**config.mk**
```make
export PLATFORM = asap7
export DESIGN_NAME = instr_loader
export DESIGN_NICKNAME = d
export VERILOG_FILES = /design/src/rtl/instr_loader.sv
export SDC_FILE = /design/constraint.sdc
export NUM_CORES = 1
export LEC_CHECK = 0
export ABC_AREA = 1
export BUFFER_PORTS_ARGS = -buffer_cell BUFx4_ASAP7_75t_R
export CORE_ASPECT_RATIO = 0.8
export CORE_MARGIN = 1
export CORE_UTILIZATION = 40
export CORNER = BC
export DETAILED_ROUTE_END_ITERATION = 16
export SKIP_CTS_REPAIR_TIMING = 1
export SYNTH_ARGS = -nofsm -noshare
export SYNTH_HDL_FRONTEND = slang
export SYNTH_SLANG_ARGS = --single-unit
```
**constraint.sdc**
```tcl
# times in ps, capacitances in fF
create_clock -name clk -period 270 [get_ports clk]
set_input_delay 40.5 -clock clk [delete_from_list [all_inputs] [get_ports clk]]
set_output_delay 40.5 -clock clk [all_outputs]
set_load 1 [all_outputs]
```
**src/rtl/instr_loader.sv**
```systemverilog
// Byte-stream instruction loader: assembles 16-bit words (plus jump immediates), queues them
// in a 4-deep FIFO and issues spaced we_IM writes to the CPU. Optional LOADER_CHKSUM_EN adds a trailing XOR check byte.
module instr_loader #(
    parameter logic [3:0]  JMP_OP   = 4'h7,
    parameter logic [15:0] END_CODE = 16'hFFFF,
    parameter int          GAP      = 1
) (
    input  logic        clk,
    input  logic        rst,
    input  logic [7:0]  rx_data,
    input  logic        rx_valid,
    output logic        rx_ready,
    output logic        we_IM,
    output logic [15:0] codein,
    output logic [11:0] immd,
    output logic        cpu_en,
    output logic        busy,
    output logic        err
);

`ifdef LOADER_CHKSUM_EN
    typedef enum logic [2:0] {P_HI, P_LO, P_IH, P_IL, P_CK, P_DONE} pstate_t;
`else
    typedef enum logic [2:0] {P_HI, P_LO, P_IH, P_IL, P_DONE} pstate_t;
`endif
    typedef enum logic [1:0] {I_IDLE, I_WRITE, I_GAP} istate_t;

    localparam logic [3:0] GAP_M1 = 4'(GAP - 1);

    pstate_t     pstate_q, pstate_d;
    istate_t     istate_q, istate_d;
    logic [15:0] code_q, code_d;
    logic [3:0]  imm_hi_q, imm_hi_d;
    logic        err_q, err_d;
    logic [15:0] codein_q, codein_d;
    logic [11:0] immd_q, immd_d;
    logic [3:0]  gap_cnt_q, gap_cnt_d;
    logic        cpu_en_q, cpu_en_d;
`ifdef LOADER_CHKSUM_EN
    logic [7:0]  chk_q, chk_d;
`endif

    // FIFO entry: {code[15:0], imm[11:0], jmp}
    logic [28:0] mem_q [4];
    logic [1:0]  wr_ptr_q, rd_ptr_q;
    logic [2:0]  cnt_q;
    logic        push, pop, full, empty, accept;
    logic [28:0] push_data, head;
    logic [15:0] word;

    assign full     = (cnt_q == 3'd4);
    assign empty    = (cnt_q == 3'd0);
    assign rx_ready = !rst && !full && (pstate_q != P_DONE) && !err_q;
    assign accept   = rx_valid && rx_ready;
    assign word     = {code_q[15:8], rx_data};
    assign head     = mem_q[rd_ptr_q];

    always_comb begin
        pstate_d  = pstate_q;
        code_d    = code_q;
        imm_hi_d  = imm_hi_q;
        err_d     = err_q;
        push      = 1'b0;
        push_data = {code_q, 12'h000, 1'b0};
`ifdef LOADER_CHKSUM_EN
        chk_d     = chk_q;
        if (accept && pstate_q != P_CK)
            chk_d = chk_q ^ rx_data;
`endif
        case (pstate_q)
            P_HI: if (accept) begin
                code_d[15:8] = rx_data;
                pstate_d     = P_LO;
            end
            P_LO: if (accept) begin
                code_d[7:0] = rx_data;
                if (word == END_CODE) begin
`ifdef LOADER_CHKSUM_EN
                    pstate_d = P_CK;
`else
                    pstate_d = P_DONE;
`endif
                end else if (word[15:12] == JMP_OP) begin
                    pstate_d = P_IH;
                end else begin
                    push      = 1'b1;
                    push_data = {word, 12'h000, 1'b0};
                    pstate_d  = P_HI;
                end
            end
            P_IH: if (accept) begin
                // Immediate is 12 bits; any upper-nibble bit means a corrupt frame.
                if (rx_data[7:4] != 4'h0) begin
                    err_d    = 1'b1;
                    pstate_d = P_DONE;
                end else begin
                    imm_hi_d = rx_data[3:0];
                    pstate_d = P_IL;
                end
            end
            P_IL: if (accept) begin
                push      = 1'b1;
                push_data = {code_q, imm_hi_q, rx_data, 1'b1};
                pstate_d  = P_HI;
            end
`ifdef LOADER_CHKSUM_EN
            P_CK: if (accept) begin
                if (rx_data != chk_q)
                    err_d = 1'b1;
                pstate_d = P_DONE;
            end
`endif
            default: pstate_d = pstate_q;
        endcase
    end

    always_comb begin
        istate_d  = istate_q;
        gap_cnt_d = gap_cnt_q;
        codein_d  = codein_q;
        immd_d    = immd_q;
        // The last gap cycle may pop directly so pulses are exactly GAP+1 apart.
        pop = !empty && (istate_q == I_IDLE || (istate_q == I_GAP && gap_cnt_q == 4'd0));
        if (pop) begin
            istate_d = I_WRITE;
            codein_d = head[28:13];
            if (head[0])
                immd_d = head[12:1];
        end else begin
            case (istate_q)
                I_WRITE: begin
                    istate_d  = I_GAP;
                    gap_cnt_d = GAP_M1;
                end
                I_GAP: begin
                    if (gap_cnt_q == 4'd0)
                        istate_d = I_IDLE;
                    else
                        gap_cnt_d = gap_cnt_q - 4'd1;
                end
                default: istate_d = istate_q;
            endcase
        end
        cpu_en_d = cpu_en_q || (pstate_q == P_DONE && !err_q && empty && istate_q == I_IDLE);
    end

    always_ff @(posedge clk) begin
        if (rst) begin
            pstate_q  <= P_HI;
            istate_q  <= I_IDLE;
            code_q    <= 16'h0000;
            imm_hi_q  <= 4'h0;
            err_q     <= 1'b0;
            codein_q  <= 16'h0000;
            immd_q    <= 12'h000;
            gap_cnt_q <= 4'd0;
            cpu_en_q  <= 1'b0;
            wr_ptr_q  <= 2'd0;
            rd_ptr_q  <= 2'd0;
            cnt_q     <= 3'd0;
            for (int i = 0; i < 4; i++)
                mem_q[i] <= 29'd0;
`ifdef LOADER_CHKSUM_EN
            chk_q     <= 8'h00;
`endif
        end else begin
            pstate_q  <= pstate_d;
            istate_q  <= istate_d;
            code_q    <= code_d;
            imm_hi_q  <= imm_hi_d;
            err_q     <= err_d;
            codein_q  <= codein_d;
            immd_q    <= immd_d;
            gap_cnt_q <= gap_cnt_d;
            cpu_en_q  <= cpu_en_d;
            if (push) begin
                mem_q[wr_ptr_q] <= push_data;
                wr_ptr_q        <= wr_ptr_q + 2'd1;
            end
            if (pop)
                rd_ptr_q <= rd_ptr_q + 2'd1;
            cnt_q <= cnt_q + 3'(push) - 3'(pop);
`ifdef LOADER_CHKSUM_EN
            chk_q     <= chk_d;
`endif
        end
    end

    assign we_IM  = (istate_q == I_WRITE);
    assign codein = codein_q;
    assign immd   = immd_q;
    assign cpu_en = cpu_en_q;
    assign busy   = !empty || (istate_q != I_IDLE);
    assign err    = err_q;

endmodule
```
==> results_dict.tcl, run 1 <==
set metrics [dict create \
    cts.sinks 184 \
    synth_cells 927 \
    dp_hpwl_um 1650 \
    outcome "finished clean" \
    via_per_inst 7.24 \
    layout.nets 978 \
    holdPathEnd "code_q[12]" \
    period_share 0.955 \
    final_util 0.447 \
    synth_area_um2 124 \
    register_area_um2 53.7 \
    hp-start "rx_data[4]" \
    die_w_um 21.7 \
    finalWeightedCongestion 0.546 \
    clk_pin_slew_worst_paths_ps 16 \
    placed_cell_area_um2 131 \
    arrival_ps 318 \
    min_period_ps 258 \
    gr-total-overflow 0 \
    setup_tns_ps 0 \
    endpoint_kind "flip-flop" \
    coreArea_um2 308 \
    synth_xor_area_frac 0 \
    insertion_delay_ps 65 \
    path_class "flip-flop to flip-flop" \
    rsz0062_at_grt "no" \
    skew_ps 4.24 \
    yosys.area.top_type "DFFHQNx1" \
    finalInstanceArea_um2 138 \
    p_comb_frac 0.354 \
    syn2layout_area_growth_pct 10.8 \
    drt_first_iter_violations 132 \
    die_h_um 17.8 \
    fmax_ghz 3.88 \
    tightestPinTransition_ps 158 \
    async_reset_ff_frac 0 \
    track_usage 0.0765 \
    cp_max_fo 33 \
    min_path_type "primary input to flip-flop" \
    slowest_delay_ps 43 \
    reg2reg_setup_slack_ps 12 \
    power_switching_mw 1.14 \
    peakVddDrop_mv 5.52 \
    cp_slowest_cell "DFFHQNx1" \
    start_util 0.403 \
    synth_comb_area_leader "compound AO/OA/AOI/OAI gates" \
    synth_fa_ha_area_frac 0 \
    synth_top_area_frac 0.432 \
    drv_cap 0 \
    p_per_area_nw_per_um2 24000 \
    finalHoldViolCount 0 \
    max_slew_margin 0.505 \
    yosysUniqueCellTypes 28 \
    routed_wl_um 2400 \
    final_layout_size_suffix_gt1_frac 0.221 \
    setup_violations 0 \
    synth-simple-area-share 0.210 \
    antenna_cells 0 \
    multi_input_area_um2 61.2 \
    total_power_mw 3.30 \
    die_area_um2 385 \
    reg2reg_to "mem_q[3][23]" \
    ys_top_cells_by_area "DFFHQNx1 43%, NAND2x1 13%, OAI21x1 6.7%" \
    clockRootBuffer "BUFx4" \
    path_cells "INVx2 > AND3x1 > NOR2x2 > NAND3x2 > OAI21x1 > NAND2x2 > OAI21x1 > BUFx24 > NAND2x1 > OAI21x1" \
    finalMaxSlewViolations 0 \
    synth_compound_area_frac 0.282 \
    clk_path_buf_depth 2 \
    fin_hold_ws_ps 4.97 \
    cp_data_required_time_ps 330 \
    cp-start-kind "flip-flop" \
    num_vias 7935 \
    ys_seq_area_frac 0.432 \
    portBuffers 43 \
    std_cell_rows 58 \
    reg2reg_from "pstate_q[2]" \
    p_seq_frac 0.384 \
    top_layer_used "M5" \
    cts_made_buffers 17 \
    wl_m3_um 1070 \
    r2r_cells 10 \
    p_clk_frac 0.262 \
    m4RoutedLength_um 145 \
    synth_commonest_cells "184 x DFFHQNx1, 180 x NAND2x1, 86 x INVx1" \
    synthesis.nets 938 \
    htree_num_levels 4 \
    n_fill_cell 1499 \
    grt_pass1_wl_um 3760 \
    tritoncts "built" \
    drc 0 \
    crit_top_cell "OAI21x1" \
    synth-seq-cells 184 \
    io_pins 44 \
    leakage_nw 84.6 \
    ys_warn_count 1 \
    ys.flop_type "DFFHQNx1" \
    wl_m2_um 1150 \
    final_antenna_net_count 0 \
    p_int_mw 2.15 \
    firstDrtPassIters 2 \
    switching_share 0.346 \
    min_path_cells 2 \
    syn-mean-instance-area_um2 0.134 \
    synth_most_common_cell "DFFHQNx1" \
    grt_pass1_vias 7095 \
    grt_max_degree 45 \
    wl_per_cell_um 2.19 \
]
area by class of cell:
cell class | instances | share of cell area
Inverter | 89 | 0.0288
Clock inverter | 13 | 0.0171
Timing Repair Buffer | 89 | 0.0671
Multi-Input combinational cell | 586 | 0.445
Tap cell | 116 | 0.0246
Clock buffer | 19 | 0.0270
Sequential cell | 184 | 0.390
cells by family (layout without fill, tap and decap cells):
kind of cell           Yosys count  after routing
AO/OA/AOI/OAI                  303            303
AND/OR/NAND/NOR                283            283
flip-flops                     184            184
buffers and inverters          157            210
power groups by stage:
stage | combinational (mW) | clock (mW) | sequential, mW
floorplan | 0.939 | 0 | 1.29
detailed placement | 1.17 | 0 | 1.30
global placement | 1.17 | 0 | 1.30
finish | 1.17 | 0.862 | 1.26
global route | 1.23 | 0.906 | 1.27
CTS | 1.17 | 0.877 | 1.26
registers in the layout, indices dropped and copies added, names as in the netlist, 3 cells and up, named ones only:
signal,cells
immd,12
imm_hi_q,4
pstate_q,3
cnt_q,3
mem_q,116
code_q,16
gap_cnt_q,4
codein,16
worst max-delay path: cells and delay by family, from the launching register on:
| family | cells | cell delay (ps) |
|---|---|---|
| and+or+nand+nor | 5 | 100 |
| AOI/OAI and AO/OA | 3 | 46 |
| buffers and inverters | 2 | 45 |
| DFF | 1 | 43 |
worst max-delay path by stage:
| stage | start | endpoint | slack [ps] | cells past startpoint |
|---|---|---|---|---|
| after floorplan | cnt_q[1] | mem_q[1][18] | 10 | 12 |
| final | pstate_q[2] | mem_q[3][23] | 12 | 10 |
| after global placement | rx_data[4] | mem_q[2][16] | 10 | 11 |
| after global routing | pstate_q[2] | mem_q[3][26] | 3 | 10 |
| after detailed placement | rx_data[4] | mem_q[0][13] | 8 | 11 |
| after CTS | cnt_q[1] | mem_q[0][20] | 13 | 9 |
metal layers:
layer	vias up	GRT usage
M7	-	0
M2	4444	0.204
M3	280	0.137
M1	3167	-
M4	44	0.0216
M6	0	0
M5	0	0.0139
placed cells by master (no fill, tap or decap), types with 9 or more instances in the layout:
cell / instances
AND3x1: 12
OAI21x1: 71
AND2x2: 9
DFFHQNx1: 182
OAI22x1: 42
BUFx10: 16
INVx1: 84
AO32x1: 29
BUFx4: 44
AO21x1: 29
OA21x2: 57
NOR2x1: 62
NAND2x1: 179
OA211x2: 15
BUFx3: 32
AOI21x1: 57
BUFx6f: 9
per-stage QoR:
stage                     setup WS (ps)  instances
after floorplan                    9.96        927
after global placement             10.2       1059
after detailed placement           7.84       1059
after CTS                          12.6       1091
after global routing               3.42       1096
final                              12.1       1096
Note: power is estimated with default switching activity, not from simulation.
==> run 2, diff against run 1 <==
--- a/config.mk
+++ b/config.mk
@@ -9,9 +9,10 @@
 export BUFFER_PORTS_ARGS = -buffer_cell BUFx4_ASAP7_75t_R
 export CORE_ASPECT_RATIO = 0.8
 export CORE_MARGIN = 1
-export CORE_UTILIZATION = 40
+export CORE_UTILIZATION = 60
 export CORNER = BC
 export DETAILED_ROUTE_END_ITERATION = 16
+export PLACE_DENSITY = 0.8
 export SKIP_CTS_REPAIR_TIMING = 1
 export SYNTH_ARGS = -nofsm -noshare
 export SYNTH_HDL_FRONTEND = slang
==> constraint.sdc (replaced) <==
# times in ps, capacitances in fF
create_clock -name clk -period 314 [get_ports clk]
set_input_delay 47.1 -clock clk [delete_from_list [all_inputs] [get_ports clk]]
set_output_delay 47.1 -clock clk [all_outputs]
set_load 1 [all_outputs]
==> results_dict.tcl, run 2 (synthesized netlist as in run 1, its figures left out) <==
set metrics [dict create \
    outcome "finished clean" \
    min_path_type "primary input to flip-flop" \
    setup_violations 0 \
    firstDrtPassIters 4 \
    final_antenna_net_count 0 \
    clockRootBuffer "BUFx4" \
    drt_first_iter_violations 140 \
    min_period_ps 298 \
    multi_input_area_um2 61.1 \
    std_cell_rows 47 \
    routed_wl_um 2190 \
    slowest_delay_ps 52 \
    period_share 0.949 \
    finalMaxSlewViolations 0 \
    cts_made_buffers 17 \
    reg2reg_from "cnt_q[1]" \
    place_inst 1025 \
    die_h_um 14.9 \
    finalHoldViolCount 0 \
    start_util 0.610 \
    reg2reg_to "mem_q[1][3]" \
    clk_pin_slew_worst_paths_ps 15 \
    portBuffers 43 \
    antenna_cells 0 \
    reg2reg_setup_slack_ps 16 \
    layout.nets 962 \
    final_common_cell "DFFHQNx1" \
    register_area_um2 53.7 \
    fmax_ghz 3.35 \
    cp-start-kind "flip-flop" \
    gr-total-overflow 0 \
    grt_pass1_wl_um 3580 \
    syn2layout_area_growth_pct 8.61 \
    min_path_cells 2 \
    final_layout_size_suffix_gt1_frac 0.206 \
    max_slew_margin 0.476 \
    r2r_cells 11 \
    coreArea_um2 204 \
    clk_path_buf_depth 2 \
    leakage_nw 82.9 \
    finalWeightedCongestion 0.579 \
    via_per_inst 7.54 \
    tightestPinTransition_ps 168 \
    final_cell_mix "183 x DFFHQNx1, 180 x NAND2x1, 84 x INVx1" \
    wl_per_cell_um 2.07 \
    io_pins 44 \
    instances_no_fill 1058 \
    endpoint_kind "flip-flop" \
    crit_top_cell "OAI21x1" \
    critPathCapture "mem_q[1][3]" \
    drv_cap 0 \
    peakVddDrop_mv 8.90 \
    regMostFlops "mem_q" \
    dp_hpwl_um 1500 \
    track_usage 0.102 \
    fin_ws_ps 15.9 \
    die_area_um2 269 \
    grt_max_degree 57 \
    largest_reg_flops 116 \
    setup_tns_ps 0 \
    cp_slowest_cell "DFFHQNx1" \
    crit_path_start "cnt_q[1]" \
    path_class "flip-flop to flip-flop" \
    cp_max_fo 16 \
    total_power_mw 2.92 \
    placed_cell_area_um2 129 \
    htree_num_levels 4 \
    insertion_delay_ps 64 \
    drc 0 \
    finalInstanceArea_um2 135 \
    post-place-ws_ps 7.03 \
    rsz0062_at_grt "no" \
    path_cells "NAND2x1 > OAI21x1 > NOR2x2 > NAND3x2 > OAI21x1 > NAND2x2 > NOR2x2 > NOR2x1 > INVx1 > BUFx3 > OAI21x1" \
    n_fill_cell 1015 \
    cp_data_required_time_ps 364 \
    skew_ps 4.56 \
    arrival_ps 348 \
    num_vias 7978 \
    cts.sinks 184 \
    p_per_area_nw_per_um2 21700 \
    die_w_um 18.1 \
    tritoncts "built" \
    grt_pass1_vias 7224 \
]
==> run 2: cell types whose count changed in the layout (fill, tap and decap cells not counted), moves of 2 or more <==
| cell | before | now |
|---|---|---|
| INVx5 | 1 | 3 |
| INVx3 | 4 | 2 |
| CKINVDCx5p33 | 5 | 0 |
| BUFx3 | 32 | 24 |
| BUFx6f | 9 | 5 |
| BUFx2 | 4 | 2 |
==> run 2: worst max-delay path: cells and delay by family (launching register included) <==
kind	cells	cell delay, ps
buffers and inverters	2	38
DFF	1	52
AOI/OAI and AO/OA	3	60
and+or+nand+nor	6	124
==> run 2: final cells by class <==
| class | instances | share of cell area |
|---|---|---|
| Inverter | 89 | 0.0294 |
| Timing Repair Buffer | 73 | 0.0541 |
| Clock inverter | 8 | 0.00746 |
| Tap cell | 94 | 0.0203 |
| Clock buffer | 24 | 0.0372 |
| Multi-Input combinational cell | 586 | 0.453 |
| Sequential cell | 184 | 0.398 |
==> run 2: worst min path at each step <==
stage          slack [ps]     endpoint        start
2_1_floorplan          33  mem_q[0][0]  mem_q[0][0]
3_3_place_gp           34  mem_q[0][0]  mem_q[0][0]
3_5_place_dp           35  mem_q[0][0]  mem_q[0][0]
4_1_cts                -2          err          rst
5_1_grt                 7    code_q[8]   rx_data[0]
6_report               10    code_q[8]   rx_data[0]
==> run 2: power by group <==
group / switching [mW] / internal (mW) / total, mW
combinational: 0.537 / 0.471 / 1.01
clock: 0.358 / 0.467 / 0.825
sequential: 0.0582 / 1.03 / 1.09
total: 0.954 / 1.97 / 2.92
==> run 2: metal layers <==
| metal | global-route usage | up-vias | routed length, um |
|---|---|---|---|
| M2 | 0.263 | 4378 | 917 |
| M7 | 0 | - | 0 |
| M3 | 0.187 | 427 | 1020 |
| M4 | 0.0338 | 38 | 231 |
| M1 | - | 3135 | - |
| M5 | 0.0169 | 0 | 24 |
| M6 | 0 | 0 | 0 |
==> run 2: through the flow <==
stage	hold slack (ps)	util
after CTS	-1.95	0.662
after floorplan	33.4	-
after global routing	7.07	0.662
after global placement	34.3	0.632
after detailed placement	34.8	0.632
final	9.61	0.662
==> run 3, diff against run 2 <==
--- a/config.mk
+++ b/config.mk
@@ -12,7 +12,7 @@
 export CORE_UTILIZATION = 60
 export CORNER = BC
 export DETAILED_ROUTE_END_ITERATION = 16
-export PLACE_DENSITY = 0.8
+export PLACE_DENSITY_LB_ADDON = 0.15
 export SKIP_CTS_REPAIR_TIMING = 1
 export SYNTH_ARGS = -nofsm -noshare
 export SYNTH_HDL_FRONTEND = slang
==> results_dict.tcl, run 3 (synthesized netlist as in run 1, its figures left out) <==
set metrics [dict create \
    outcome "finished clean" \
    num_vias 8008 \
    layout.nets 958 \
    dp_hpwl_um 1570 \
    setup_tns_ps 0 \
    finalMaxSlewViolations 0 \
    firstDrtPassIters 3 \
    regMostFlops "mem_q" \
    final_common_cell "DFFHQNx1" \
    cts.sinks 184 \
    leakage_nw 82.6 \
    finalHoldViolCount 0 \
    clk_pin_slew_worst_paths_ps 15 \
    wl_per_cell_um 2.17 \
    min_period_ps 293 \
    via_per_inst 7.60 \
    grt_max_degree 57 \
    wl_m2_um 917 \
    cp-start-kind "flip-flop" \
    start_util 0.610 \
    period_share 0.932 \
    top_layer_used "M5" \
    endpoint_kind "flip-flop" \
    n_fill_cell 1008 \
    insertion_delay_ps 65 \
    die_h_um 14.9 \
    m4RoutedLength_um 208 \
    wl_m3_um 1120 \
    track_usage 0.104 \
    tritoncts "built" \
    routed_wl_um 2290 \
    coreArea_um2 204 \
    path_class "flip-flop to flip-flop" \
    r2r_cells 10 \
    grt_pass1_vias 7453 \
    portBuffers 43 \
    final_util 0.662 \
    largest_reg_flops 116 \
    rsz0062_at_grt "no" \
    clockRootBuffer "BUFx4" \
    total_power_mw 2.92 \
    syn2layout_area_growth_pct 8.48 \
    drv_cap 0 \
    die_area_um2 269 \
    post-place-ws_ps 15.2 \
    cp_max_fo 22 \
    grt_pass1_wl_um 3650 \
    min_path_cells 3 \
    fin_ws_ps 21.2 \
    peakVddDrop_mv 12.2 \
    cp_data_required_time_ps 372 \
    min_path_type "primary input to flip-flop" \
    p_per_area_nw_per_um2 21700 \
    htree_num_levels 4 \
    die_w_um 18.1 \
    drc 0 \
    antenna_cells 0 \
    setup_violations 0 \
    clk_path_buf_depth 2 \
    final_antenna_net_count 0 \
    io_pins 44 \
    cts_made_buffers 17 \
    final_cell_mix "183 x DFFHQNx1, 180 x NAND2x1, 84 x INVx1" \
    tightestPinTransition_ps 158 \
    drt_first_iter_violations 119 \
    arrival_ps 351 \
    fmax_ghz 3.42 \
    max_slew_margin 0.505 \
    finalWeightedCongestion 0.583 \
    skew_ps 5.77 \
    final_layout_size_suffix_gt1_frac 0.203 \
    std_cell_rows 47 \
    gr-total-overflow 0 \
]
-- run 3: changes by cell type in the layout (fill, tap and decap cells not counted), sizes merged --
cell	previous run	this run
BUF	97	93
-- run 3: where the power goes --
part,total (mW),switching [mW],internal (mW)
Combinational,0.986,0.537,0.449
Sequential,1.09,0.0627,1.03
Clock,0.836,0.353,0.483
-- run 3: final cells by class --
class	instances	area (um2)	area share
multi-input combinational	586	61.1	0.454
sequential	184	53.7	0.399
timing repair buffer	69	7.00	0.0520
clock buffer	24	5.18	0.0384
inverter	89	3.97	0.0294
tap	94	2.74	0.0204
clock inverter	8	0.977	0.00725
-- run 3: critical path, cell delays in order, from the launching register on --
cell      delay (ps)
DFFHQNx1          52
NAND2x1           22
OAI21x1           17
NOR2x2            17
NAND3x2           22
OAI21x1           16
BUFx3             22
NAND2x1           13
BUFx3             40
INVx1             36
AO21x1            23
-- run 3: final timing paths --
kind	startpoint	endpoint	slack, ps
max	cnt_q[1]	mem_q[2][16]	21
min	rst	cnt_q[2]	9
max reg2reg	cnt_q[1]	mem_q[2][16]	21
min reg2reg	mem_q[3][0]	mem_q[3][0]	35
-- run 3: per-stage QoR --
stage,area (um2),instances,hold slack [ps]
after detailed placement,128,1021,34.4
after floorplan,124,927,33.4
after CTS,135,1053,-4.29
after global routing,135,1054,6.46
after global placement,128,1021,34.5
final,135,1054,9.23
-- run 3: routing by layer --
layer | up-vias | track usage
M1 | 3127 | -
M2 | 4431 | 0.249
M3 | 399 | 0.208
M4 | 51 | 0.0267
M5 | 0 | 0.0243
M6 | 0 | 0
M7 | - | 0
